$ cat src/rtl/bdemux_wb_16_pkg.sv
// -----------------------------------------------------------------------------
// bdemux_wb_16_pkg
// Shared definitions for the write-back demux and its commit queue:
//   - register-file geometry (NUM_REGS, SEL_W, BE_W)
//   - queue entry layout {sel, be, data}, with data in the low bits
//   - occupancy regions of the commit queue
//   - helpers for lane width, entry offsets and the 4-to-16 one-hot decode
// No ports (package).
// -----------------------------------------------------------------------------
package bdemux_wb_16_pkg;

  localparam int NUM_REGS  = 16;
  localparam int SEL_W     = 4;
  localparam int BE_W      = 2;
  localparam int DEF_WIDTH = 16;
  localparam int LANE_W    = DEF_WIDTH / 2;

  // Data always sits at bit 0 of an entry.
  localparam int ENT_DATA_OFS = 0;

  typedef enum logic [1:0] {
    OCC_EMPTY   = 2'd0,
    OCC_PARTIAL = 2'd1,
    OCC_FULL    = 2'd2
  } occ_e;

  function automatic int lane_width(input int width);
    return width / 2;
  endfunction

  function automatic int ent_be_ofs(input int width);
    return width;
  endfunction

  function automatic int ent_sel_ofs(input int width);
    return width + BE_W;
  endfunction

  function automatic int ent_width(input int width);
    return width + BE_W + SEL_W;
  endfunction

  function automatic logic [NUM_REGS-1:0] sel_onehot(input logic [SEL_W-1:0] sel);
    return NUM_REGS'(1) << sel;
  endfunction

endpackage

$ cat src/rtl/bdemux_wb_16_queue.sv
// -----------------------------------------------------------------------------
// wb_queue
// Synchronous FIFO holding pending write-back entries.
//   clk, rst_n     : clock, asynchronous active-low reset (empties the queue)
//   push_i         : enqueue din_i (ignored when full)
//   pop_i          : dequeue head (ignored when empty)
//   din_i, dout_o  : entry in / head entry out
//   count_o        : occupancy 0..DEPTH
//   occ_o          : occupancy region derived from count
//   ent_valid_o    : per-slot valid (slot holds a queued entry)
//   ent_sel_o      : per-slot sel field, slot i at [i*SEL_W +: SEL_W]
// -----------------------------------------------------------------------------
module wb_queue
  import bdemux_wb_16_pkg::*;
#(
  parameter int ENT_W   = 22,
  parameter int DEPTH   = 2,
  parameter int SEL_OFS = 18,
  localparam int PTR_W  = $clog2(DEPTH),
  localparam int CNT_W  = PTR_W + 1
) (
  input  logic                   clk,
  input  logic                   rst_n,
  input  logic                   push_i,
  input  logic                   pop_i,
  input  logic [ENT_W-1:0]       din_i,
  output logic [ENT_W-1:0]       dout_o,
  output logic [CNT_W-1:0]       count_o,
  output occ_e                   occ_o,
  output logic [DEPTH-1:0]       ent_valid_o,
  output logic [DEPTH*SEL_W-1:0] ent_sel_o
);

  localparam logic [CNT_W-1:0] FULL_CNT = CNT_W'(DEPTH);
  localparam logic [CNT_W-1:0] CNT_ONE  = CNT_W'(1);
  localparam logic [PTR_W-1:0] PTR_ONE  = PTR_W'(1);

  logic [ENT_W-1:0] mem_q [DEPTH];
  logic [PTR_W-1:0] wr_ptr_q, wr_ptr_d;
  logic [PTR_W-1:0] rd_ptr_q, rd_ptr_d;
  logic [CNT_W-1:0] cnt_q, cnt_d;
  logic             push_ok, pop_ok;

  always_comb begin
    if (cnt_q == '0)            occ_o = OCC_EMPTY;
    else if (cnt_q == FULL_CNT) occ_o = OCC_FULL;
    else                        occ_o = OCC_PARTIAL;
  end

  // A full queue refuses a push even when a pop happens in the same cycle.
  assign push_ok = push_i && (occ_o != OCC_FULL);
  assign pop_ok  = pop_i  && (occ_o != OCC_EMPTY);

  // Pointers wrap naturally because DEPTH is a power of two.
  always_comb begin
    wr_ptr_d = wr_ptr_q;
    rd_ptr_d = rd_ptr_q;
    cnt_d    = cnt_q;
    if (push_ok) wr_ptr_d = wr_ptr_q + PTR_ONE;
    if (pop_ok)  rd_ptr_d = rd_ptr_q + PTR_ONE;
    case ({push_ok, pop_ok})
      2'b10:   cnt_d = cnt_q + CNT_ONE;
      2'b01:   cnt_d = cnt_q - CNT_ONE;
      default: cnt_d = cnt_q;
    endcase
  end

  always_ff @(posedge clk or negedge rst_n) begin
    if (!rst_n) begin
      wr_ptr_q <= '0;
      rd_ptr_q <= '0;
      cnt_q    <= '0;
    end else begin
      wr_ptr_q <= wr_ptr_d;
      rd_ptr_q <= rd_ptr_d;
      cnt_q    <= cnt_d;
    end
  end

  // Storage needs no reset: slot validity comes from pointers and count.
  always_ff @(posedge clk) begin
    if (push_ok) mem_q[wr_ptr_q] <= din_i;
  end

  assign dout_o  = mem_q[rd_ptr_q];
  assign count_o = cnt_q;

  // Slot i is live when its distance from the read pointer is below count.
  for (genvar i = 0; i < DEPTH; i++) begin : g_slot
    logic [PTR_W-1:0] offs;
    assign offs                         = PTR_W'(i) - rd_ptr_q;
    assign ent_valid_o[i]               = ({1'b0, offs} < cnt_q);
    assign ent_sel_o[i*SEL_W +: SEL_W]  = mem_q[i][SEL_OFS +: SEL_W];
  end

endmodule

$ cat src/rtl/bdemux_wb_16.sv
// -----------------------------------------------------------------------------
// bdemux_wb_16
// Write-back demux and 16-entry register bank. Write requests are queued in
// a small commit queue and retired one per cycle into the addressed register
// under byte enables, unless hold freezes the bank.
//   clk, rst_n   : clock, asynchronous active-low reset
//   wr_valid     : write request present
//   wr_ready     : queue not full (depends on queue state only)
//   wr_sel       : destination register 0..15
//   wr_data      : write data
//   wr_be        : byte enables, bit0 = low lane, bit1 = high lane
//   hold         : freeze commits; pushes continue until full
//   regs_flat    : all registers, register k at [k*WIDTH +: WIDTH]
//   pend_mask    : bit k set while any queued entry targets register k
//   q_count      : queue occupancy
// -----------------------------------------------------------------------------
module bdemux_wb_16
  import bdemux_wb_16_pkg::*;
#(
  parameter int WIDTH   = 16,
  parameter int DEPTH   = 2,
  parameter bit R0_ZERO = 1'b0
) (
  input  logic                      clk,
  input  logic                      rst_n,
  input  logic                      wr_valid,
  output logic                      wr_ready,
  input  logic [SEL_W-1:0]          wr_sel,
  input  logic [WIDTH-1:0]          wr_data,
  input  logic [BE_W-1:0]           wr_be,
  input  logic                      hold,
  output logic [NUM_REGS*WIDTH-1:0] regs_flat,
  output logic [NUM_REGS-1:0]       pend_mask,
  output logic [$clog2(DEPTH):0]    q_count
);

  localparam int LW      = lane_width(WIDTH);
  localparam int ENT_W   = ent_width(WIDTH);
  localparam int BE_OFS  = ent_be_ofs(WIDTH);
  localparam int SEL_OFS = ent_sel_ofs(WIDTH);

  logic [ENT_W-1:0]       push_ent, head_ent;
  logic [SEL_W-1:0]       head_sel;
  logic [BE_W-1:0]        head_be;
  logic [WIDTH-1:0]       head_data;
  logic                   push, commit;
  occ_e                   occ;
  logic [DEPTH-1:0]       ent_valid;
  logic [DEPTH*SEL_W-1:0] ent_sel;
  logic [NUM_REGS-1:0]    wr_dec;
  logic [WIDTH-1:0]       regs_q [NUM_REGS];
  logic [WIDTH-1:0]       regs_d [NUM_REGS];

  // ---- accept stage: handshake into the commit queue ----
  assign wr_ready = (occ != OCC_FULL);
  assign push     = wr_valid && wr_ready;
  assign push_ent = {wr_sel, wr_be, wr_data};

  wb_queue #(
    .ENT_W   (ENT_W),
    .DEPTH   (DEPTH),
    .SEL_OFS (SEL_OFS)
  ) u_queue (
    .clk         (clk),
    .rst_n       (rst_n),
    .push_i      (push),
    .pop_i       (commit),
    .din_i       (push_ent),
    .dout_o      (head_ent),
    .count_o     (q_count),
    .occ_o       (occ),
    .ent_valid_o (ent_valid),
    .ent_sel_o   (ent_sel)
  );

  // ---- commit stage: pop head and merge into the bank ----
  assign commit    = (occ != OCC_EMPTY) && !hold;
  assign head_data = head_ent[ENT_DATA_OFS +: WIDTH];
  assign head_be   = head_ent[BE_OFS +: BE_W];
  assign head_sel  = head_ent[SEL_OFS +: SEL_W];

  // Register 0 is never a write target when it is hardwired to zero.
  always_comb begin
    wr_dec = commit ? sel_onehot(head_sel) : '0;
    if (R0_ZERO) wr_dec[0] = 1'b0;
  end

  always_comb begin
    for (int k = 0; k < NUM_REGS; k++) begin
      regs_d[k] = regs_q[k];
      if (wr_dec[k]) begin
        if (head_be[0]) regs_d[k][LW-1:0]    = head_data[LW-1:0];
        if (head_be[1]) regs_d[k][WIDTH-1:LW] = head_data[WIDTH-1:LW];
      end
    end
  end

  always_ff @(posedge clk or negedge rst_n) begin
    if (!rst_n) begin
      for (int k = 0; k < NUM_REGS; k++) regs_q[k] <= '0;
    end else begin
      for (int k = 0; k < NUM_REGS; k++) regs_q[k] <= regs_d[k];
    end
  end

  for (genvar k = 0; k < NUM_REGS; k++) begin : g_flat
    assign regs_flat[k*WIDTH +: WIDTH] = regs_q[k];
  end

  // ---- hazard view: registers targeted by any queued entry ----
  // Entries with no byte enables still mark their register.
  always_comb begin
    pend_mask = '0;
    for (int i = 0; i < DEPTH; i++) begin
      if (ent_valid[i]) pend_mask = pend_mask | sel_onehot(ent_sel[i*SEL_W +: SEL_W]);
    end
    if (R0_ZERO) pend_mask[0] = 1'b0;
  end

endmodule

$ cat config.mk
export PLATFORM = ihp-sg13g2
export DESIGN_NAME = bdemux_wb_16
export DESIGN_NICKNAME = d
export VERILOG_FILES = /design/src/rtl/bdemux_wb_16_pkg.sv /design/src/rtl/bdemux_wb_16_queue.sv /design/src/rtl/bdemux_wb_16.sv
export SDC_FILE = /design/constraint.sdc
export NUM_CORES = 1
export LEC_CHECK = 0
export BUFFER_PORTS_ARGS = -buffer_cell sg13g2_buf_2
export CAP_MARGIN = 10
export CORE_MARGIN = 20
export CORE_UTILIZATION = 30
export CTS_BUF_LIST = sg13g2_buf_4 sg13g2_buf_8
export CTS_CLUSTER_DIAMETER = 60
export DETAILED_ROUTE_END_ITERATION = 12
export GPL_TIMING_DRIVEN = 0
export MAX_ROUTING_LAYER = Metal4
export SETUP_SLACK_MARGIN = 0.05
export SLEW_MARGIN = 20
export SYNTH_ARGS = -nofsm -noshare
export SYNTH_HDL_FRONTEND = slang
export SYNTH_SLANG_ARGS = --single-unit
$ cat constraint.sdc
create_clock -name clk -period 2.2 [get_ports clk]
set_clock_uncertainty 0.15 [all_clocks]
set_input_delay 0.33 -clock clk [delete_from_list [all_inputs] [get_ports clk]]
set_output_delay 0.33 -clock clk [all_outputs]
set_load 0.01 [all_outputs]
== Word-level counts from Yosys, hierarchy flattened ==
Memories as Yosys holds them, arrays and structs flattened.
Index checks and enable logic that the tools add are counted.

* Register bits: 260
* Memory bits (writable): 44
* Input port bits: 26
* Output and inout port bits: 275
* Word-level logic and storage cells: 100
* Memories: 1

{| class="wikitable"
|+ Memory list
! memory !! depth !! width !! rd ports !! clocked after memory_dff !! write ports !! line !! RTL
|-
| u_queue.mem_q || 2 || 22 || 3 || 0 || 1 || bdemux_wb_16_queue.sv:38 || <nowiki>logic [ENT_W-1:0] mem_q [DEPTH];</nowiki>
|}

* Add/sub/neg operators: 6
* Order comparisons: 2
* Equal/unequal tests: 4
* Shifts and indexed selects: 3
* Multiplexer cells: 8
* Bitwise gates (word level): 1
* Reductions and logical operators: 40

{| class="wikitable"
|+ Operators by type and width
! kind !! number
|-
| $reduce_and 2->1 || 32
|-
| $mux 16 || 3
|-
| $shl 1x4->16 const A || 3
|-
| $or 16x16->16 || 1
|-
| $eq 2x2->1 const B || 2
|-
| $logic_and 1x1->1 || 4
|-
| $lt 1x2->1 || 2
|-
| $mux 2 || 2
|-
| $pmux 2 s2 || 1
|-
| $reduce_bool 2->1 || 2
|-
| $add 1x1->1 const B || 2
|-
| $add 2x1->2 const B || 1
|-
| $eq 2x1->1 const B || 1
|-
| $logic_not 2->1 || 1
|-
| $mux 1 || 2
|-
| $ne 2x2->1 const B || 1
|-
| $sub 1x1->1 const A || 2
|-
| $sub 2x1->2 const B || 1
|-
| $logic_not 1->1 || 1
|}

== Depth between registers and ports, before layout ==
Gate-level depths: netlist of the first run.

* Depth in word-level cells: 8
* Depth in mapped cells: 8
* Mapped depth without buffers: 4

== Modules after synthesis ==
Synthesis of the first run repeated with hierarchy kept, for this count alone.

* Cells, all modules: 857
* Area total of the unflattened synthesis: 23590.8 um^2

{| class="wikitable"
|+ Modules (own cells, without submodules)
! module !! instances !! cells each !! area each (um^2) !! sequential area each (um^2)
|-
| bdemux_wb_16 || 1 || 702 || 19593.7 || 12541.1
|-
| wb_queue || 1 || 155 || 3997.1 || 2351.5
|}

== Worst setup path after synthesis of the first run ==
Ideal clock, no wire load.

* Path kind: reg-to-output
* From: register u_queue.rd_ptr_q
* To: output port pend_mask[10]
* Data arrival time: 0.877 ns
* Data required time: 1.720 ns
* Slack: 0.843 ns
* Cell stages (with the launch flop): 8
* Buffers on the path: 3
* Path through: dfrbpq_1 buf_8 buf_4 nand2b_1 and2_1 nand3b_1 buf_1 o21ai_1

* Word-level cells in the longest chain between the ends: 5
* Elaborated cells on any way between the ends: 7
* Those cells by class: add/sub: 2; order compare: 2; mux: 2; bitwise: 1

{| class="wikitable"
|+ Ends and longest elaborated chain
! what !! line !! RTL
|-
| from (decl) || bdemux_wb_16_queue.sv:40 || <nowiki>logic [PTR_W-1:0] rd_ptr_q, rd_ptr_d;</nowiki>
|-
| from (signal assigned) || bdemux_wb_16_queue.sv:75 || <nowiki>rd_ptr_q <= rd_ptr_d;</nowiki>
|-
| $sub 1x1->1 || bdemux_wb_16_queue.sv:91 || <nowiki>assign offs = PTR_W'(i) - rd_ptr_q;</nowiki>
|-
| $lt 1x2->1 || bdemux_wb_16_queue.sv:92 || <nowiki>assign ent_valid_o[i] = ({1'b0, offs} < cnt_q);</nowiki>
|-
| $mux 16 || bdemux_wb_16.sv:115 || <nowiki>if (ent_valid[i]) pend_mask = pend_mask | sel_onehot(ent_sel[i*SEL_W +: SEL_W]);</nowiki>
|-
| $or 16x16->16 || bdemux_wb_16.sv:115 ||
|-
| $mux 16 * || bdemux_wb_16.sv:115 ||
|-
| to (decl) || bdemux_wb_16.sv:33 || <nowiki>output logic [NUM_REGS-1:0] pend_mask,</nowiki>
|}

Every way passes the cells marked *; elsewhere a longest branch is shown, timed or not.

== Final worst setup path of the first run ==
* From: register u_queue.rd_ptr_q
* To: output port pend_mask[2]

The elaborated chain is that of the path after synthesis.

==> impl_metrics.json, run 1 <==
{
  "status": "finished, final reports clean",
  "peakVddDrop_mv": 8.54,
  "grt_max_degree": 9,
  "place_ws_ps": -210,
  "area_growth_pct": 22.5,
  "grt.total_usage_pct": 10.1,
  "cts_sinks": 304,
  "relSlewSlack_pct": 86.1,
  "io_buffers": 299,
  "drc": 0,
  "io_pins": 301,
  "die_x_um": 318,
  "ctsRootBufferMaster": "buf_8",
  "startpoint": "u_queue.rd_ptr_q",
  "hp-class": "input port to flip-flop",
  "place_congestion": 0.703,
  "clk_pin_slew_worst_paths_ps": 30,
  "fin_crit_sh_pct": 91.4,
  "ys_types": 25,
  "fp.coreArea_um2": 75600,
  "metal2_length_mm": 29.2,
  "post-route-util_pct": 37.6,
  "finalWorstSetupSlack_ps": 188,
  "num_rows": 72,
  "drv_fanout": 0,
  "dp.cells": 1257,
  "clockBufferDepth": 3,
  "grt.overflow.total": 0,
  "rsz0062_at_grt": "false",
  "yosysSeqAreaShare_pct": 64.1,
  "worstPathRequired_ps": 1720,
  "pwr_density_cell_nw_per_um2": 735,
  "routed-wl-metal4_um": 928,
  "clock_latency_ps": 310,
  "maxSlewViolCount": 0,
  "syn-cell-area_um2": 23200,
  "drtPass1Iterations": 4,
  "initial_utilization_pct": 30.7,
  "fp.dieArea_um2": 101000,
  "avgSynthCellArea_um2": 27.5,
  "design_power_total_mw": 20.9,
  "final_layout_size_suffix_gt1_share_pct": 35.3,
  "diodes": 0,
  "fin_tns_setup_ps": 0,
  "htree_num_levels": 3,
  "grt_pass1_vias": 8936,
  "synthCells": 843,
  "yosys_warnings": 1,
  "wl_metal3_mm": 27.5,
  "cts_tree": "done",
  "ys_ff_latch": 304,
  "well_tap_count": 0,
  "stdcell_count": 1339,
  "routed_via_density": 6.00,
  "place.detailed.hpwl_mm": 45.4,
  "drt-total-wl_mm": 57.7,
  "power.leakage_nw": 3150,
  "wire_per_inst_um": 43.1,
  "cap_violations": 0,
  "critPathKind": "flip-flop to output pin",
  "fmax_ghz": 0.497,
  "drt_iter0_markers": 338,
  "drtAntennaViolNets": 0,
  "period_needed_ps": 2010,
  "cp-start-kind": "flip-flop",
  "worstMarginPinSlew_ps": 348,
  "die_y_um": 318,
  "numCtsBuffers": 55,
  "setup_viol": 0,
  "arrival_ps": 1530,
  "grt_pass1_wl_mm": 81.1,
  "worst_setup_path_end_kind": "output pin",
  "path_max_fanout": 8,
  "worstHoldStart": "wr_data[2]",
  "num_vias": 8036,
  "antenna_found_initial": 0,
  "fin_nets": 1343,
  "crit-reg2reg-launch": "u_queue.rd_ptr_q",
  "hold_violations": 0,
  "hold_buffers": 0
}
per-stage QoR:
stage	cell area (um^2)	hold slack [ps]
after floorplan	23500	131
after global placement	26200	142
after detailed placement	26800	150
after CTS	28400	28.2
after global routing	28400	4.12
final	28400	65.2
sequential cells by signal (all words and copies together) (netlist names):
register          count
u_queue.wr_ptr_q      1
u_queue.mem_q        44
u_queue.count_o       2
u_queue.rd_ptr_q      1
regs_flat           256
where the power goes:
part	switching (mW)	internal, mW
combinational	3.28	2.87
clock	1.58	2.02
sequential	0.761	10.4
total	5.62	15.3
path summary, 6_finish.rpt:
check	depth (start not counted)	end	slack (ps)
setup / recovery	10	pend_mask[2]	190
hold / removal	2	u_queue.mem_q[0][2]	70
min in group asynchronous	3	regs_flat[107]	430
max in group asynchronous	8	regs_flat[86]	220
hold reg to reg	1	u_queue.wr_ptr_q	150
setup reg to reg	9	regs_flat[173]	340
area by class of cell:
class,count,area (um^2)
multi-input combinational,435,7010
timing repair buffer,374,3300
sequential,304,14900
buffer,96,1310
clock inverter,21,201
inverter,7,38.1
clock buffer,58,1370
tie,44,319
fill,4570,47200
synthesized netlist by cell type, drive strengths merged:
library cell | instances | share of area (%)
mux2 | 317 | 25
tiehi | 1 | 0.031
a22oi | 8 | 0.37
nand3b | 4 | 0.22
and2 | 3 | 0.12
or2 | 3 | 0.12
nand2 | 20 | 0.63
nand3 | 2 | 0.078
buf | 96 | 5.6
a21oi | 6 | 0.23
nor2b | 6 | 0.27
inv | 7 | 0.16
nor3 | 36 | 2.0
nor2 | 4 | 0.16
nand2b | 7 | 0.27
o21ai | 17 | 0.66
dfrbpq | 304 | 64
xnor2 | 2 | 0.13
critical path, stage by stage, from the launching register on:
cell	delay, ps
dfrbpq_2	200
buf_8	80
buf_4	90
buf_4	90
buf_8	90
nand2b_1	100
and2_1	100
nand3b_1	110
buf_4	110
o21ai_1	120
buf_2	120
timing repair:
action,4_1_cts,5_1_grt
endpoints found under the setup margin,75,32
hold endpoints to repair,0,0
pin swaps,0,3
setup buffers,1,2
resized for setup,9,7
per-layer routing:
layer / up-vias / share of wire [%] / track usage [%]
Metal5: - / 0 / -
Metal3: 87 / 48 / 12.6
Metal1: 4115 / - / -
Metal2: 3834 / 51 / 17.0
Metal4: 0 / 1.6 / 0.0541
layout by cell type (no fill, tap or decap), types with 3 or more instances in the layout:
cell and n:
dfrbpq_1 303, buf_2 317, a22oi_1 8, buf_8 78
nand2b_1 7, nor3_2 23, buf_4 36, inv_4 4
buf_1 96, nor3_1 13, a21oi_1 5, inv_1 18
and2_1 3, o21ai_1 17, mux2_1 317, nand3b_1 4
inv_8 5, nor2b_1 4, nand2_1 18, or2_1 3
tiehi 44
cells by family after synthesis:
| family | after synthesis | share of synthesized area, % |
|---|---|---|
| xor+xnor | 2 | 0.125 |
| flops | 304 | 64.1 |
| other cells | 1 | 0.0313 |
| compound gates | 31 | 1.27 |
| buf+inv | 103 | 5.79 |
| simple gates | 85 | 3.88 |
| mux | 317 | 24.8 |
(Power assumes the default switching activity.)
==> inputs of run 2 (changes only) <==
- ABC_AREA: not set -> 1
- CORE_UTILIZATION: 30 -> 50
- PLACE_DENSITY: not set -> 0.74
==> impl_metrics.json, run 2 <==
{
  "die_y_um": 272,
  "place.detailed.hpwl_mm": 61.7,
  "wire_per_inst_um": 36.1,
  "fp.coreArea_um2": 52600,
  "grt_max_degree": 9,
  "layout_common_cells": "529 x nand2_1, 363 x buf_2, 303 x dfrbpq_1, 256 x nand4_1, 155 x buf_1",
  "synthCells": 1531,
  "worstMarginPinSlew_ps": 310,
  "routed_via_density": 6.43,
  "crit_top_cell": "buf_8",
  "crit_family": "buffers and inverters",
  "cap_violations": 0,
  "grt_pass1_vias": 13785,
  "avgSynthCellArea_um2": 17.6,
  "p_sw_share_pct": 33.1,
  "cp_cell_sequence": "buf_16 > buf_8 > buf_8 > buf_4 > buf_8 > o21ai_1 > and2_1 > buf_8 > nand4_1 > nand2_1 > buf_2",
  "setup_viol": 0,
  "syn-cell-area_um2": 27000,
  "peakVddDrop_mv": 29.4,
  "crit_path_end": "pend_mask[8]",
  "cp-start-kind": "flip-flop",
  "critPathKind": "flip-flop to output pin",
  "area_growth_pct": 21.6,
  "path_max_fanout": 8,
  "comb_power_share_pct": 38.5,
  "drtPass1Iterations": 5,
  "initial_utilization_pct": 51.3,
  "io_buffers": 300,
  "cts_sinks": 304,
  "yosys_most_used_dff": "dfrbpq_1",
  "grt_pass1_wl_mm": 110,
  "crit-reg2reg-launch": "u_queue.rd_ptr_q",
  "critPathMaxStageDelay_ps": 200,
  "design_power_total_mw": 22.7,
  "num_vias": 13599,
  "fin_tns_setup_ps": 0,
  "yosys_warnings": 1,
  "power.leakage_nw": 1470,
  "cts_tree": "done",
  "hp-class": "input port to flip-flop",
  "place_congestion": 0.678,
  "yosysSeqAreaShare_pct": 55.2,
  "htree_num_levels": 3,
  "ctsRootBufferMaster": "buf_8",
  "rrSetupSlack_ps": 180,
  "startpoint": "u_queue.rd_ptr_q",
  "maxSlewViolCount": 0,
  "clockBufferDepth": 3,
  "status": "finished, final reports clean",
  "switchingPower_mw": 7.52,
  "r2r_end": "regs_flat[219]",
  "numCtsBuffers": 50,
  "drv_fanout": 0,
  "grt.total_usage_pct": 18.3,
  "antenna_found_initial": 0,
  "layout_commonest_cell": "nand2_1",
  "cp_slowest_cell": "dfrbpq_2",
  "hold_buffers": 0,
  "yosysMostFrequentCell": "nand2_1",
  "final_layout_size_suffix_gt1_share_pct": 30.7,
  "diodes": 0,
  "drtAntennaViolNets": 0,
  "ys_ff_latch": 304,
  "fp.dieArea_um2": 74100,
  "fin_nets": 2126,
  "pwr_density_cell_nw_per_um2": 693,
  "worstPathRequired_ps": 1720,
  "cts_setup_buffers": 0,
  "p_seq_share_pct": 46.3,
  "drc": 0,
  "clock_latency_ps": 300,
  "synth_top_area_cell": "dfrbpq_1",
  "io_pins": 301,
  "ys_types": 24,
  "period_needed_ps": 2020,
  "grt.overflow.total": 0,
  "rsz0062_at_grt": "false",
  "cp_num_cells": 11,
  "worst_setup_path_end_kind": "output pin",
  "num_rows": 60,
  "hold_violations": 0,
  "synth_common_cells": "529 x nand2_1, 304 x dfrbpq_1, 256 x nand4_1",
  "largest_reg_flops": 256,
  "arrival_ps": 1540,
  "drt-total-wl_mm": 76.4,
  "p_clk_share_pct": 15.2,
  "die_x_um": 272,
  "reg2reg_depth": 14,
  "netlist.area_leader.share_pct": 55.2,
  "drt_iter0_markers": 734,
  "p_int_mw": 15.2,
  "fin_crit_sh_pct": 91.8,
  "cp_num_buf_inv": 7,
  "fmax_ghz": 0.495,
  "clk_pin_slew_worst_paths_ps": 30,
  "relSlewSlack_pct": 87.6,
  "ys_top_cells_by_area": "dfrbpq_1 55%, nand2_1 14%, nand4_1 10%, buf_8 4.5%, buf_4 4.1%",
  "well_tap_count": 0
}
## run 2: layout make-up
type                            count  area, um^2
Clock inverter                     10        76.2
Buffer                            180        2870
Sequential cell                   304       14900
Tie cell                           44         319
Fill cell                        2673       19800
Clock buffer                       58        1370
Multi-Input combinational cell   1010        9000
Inverter                           36         229
Timing Repair Buffer              474        4060
## run 2: how the worst min path moves through the flow
stage,start,end,cells past startpoint
2_1_floorplan,u_queue.mem_q[0][0],u_queue.mem_q[0][0],2
5_1_grt,wr_data[14],u_queue.mem_q[0][14],3
6_report,wr_data[13],u_queue.mem_q[0][13],3
3_5_place_dp,regs_flat[144],regs_flat[144],2
4_1_cts,wr_data[13],u_queue.mem_q[0][13],3
3_3_place_gp,regs_flat[212],regs_flat[212],2
## run 2: metal layers
layer	vias up	wire [um]	global-route usage, %
Metal1	6533	-	-
Metal2	6448	35100	30.3
Metal3	618	35400	21.7
Metal4	0	5900	1.90
Metal5	-	0	-
## run 2: power by group through the flow
stage          combinational (mW)  clock (mW)  sequential (mW)
2_1_floorplan                4.43           0             10.7
3_3_place_gp                 7.69           0             10.6
3_5_place_dp                 8.57           0             10.6
4_1_cts                      8.66        3.45             10.5
5_1_grt                      9.38        3.65             10.6
6_report                     8.75        3.46             10.5
## run 2: metrics by stage
step	hold WS (ps)	util (%)	std cells	cell area [um^2]	worst slack (ps)
after detailed placement	127	59.5	2048	31300	-631
final	71.5	62.4	2116	32800	181
after global placement	125	57.1	1874	30000	-1760
after global routing	41.2	62.4	2116	32800	47.5
after CTS	49.1	62.4	2116	32800	86.6
after floorplan	117	-	1574	27300	810
## run 2: cells by family after synthesis
logic type | share of synthesized area, %
flops | 55.2
buf+inv | 11.4
compound gates | 1.65
xor+xnor | 0.215
other cells | 0.0269
mux | 1.21
simple gates | 30.3
## run 2: worst reg2reg max path, stage delays in order, from the launching register on
cell	delay (ps)
dfrbpq_2	200
buf_16	80
buf_8	80
nand2_2	50
inv_1	40
nor2_1	40
nor2_2	110
buf_8	110
buf_2	160
buf_16	110
buf_2	180
buf_8	130
buf_1	220
nand4_1	180
nand2_1	70
## run 2: what timing repair did
action | 4_1_cts | 5_1_grt
resized for setup | 28 | 5
pin swaps | 0 | 5
endpoints found under the setup margin | 254 | 34
endpoints found under the hold margin | 0 | 0
gates cloned | 0 | 0
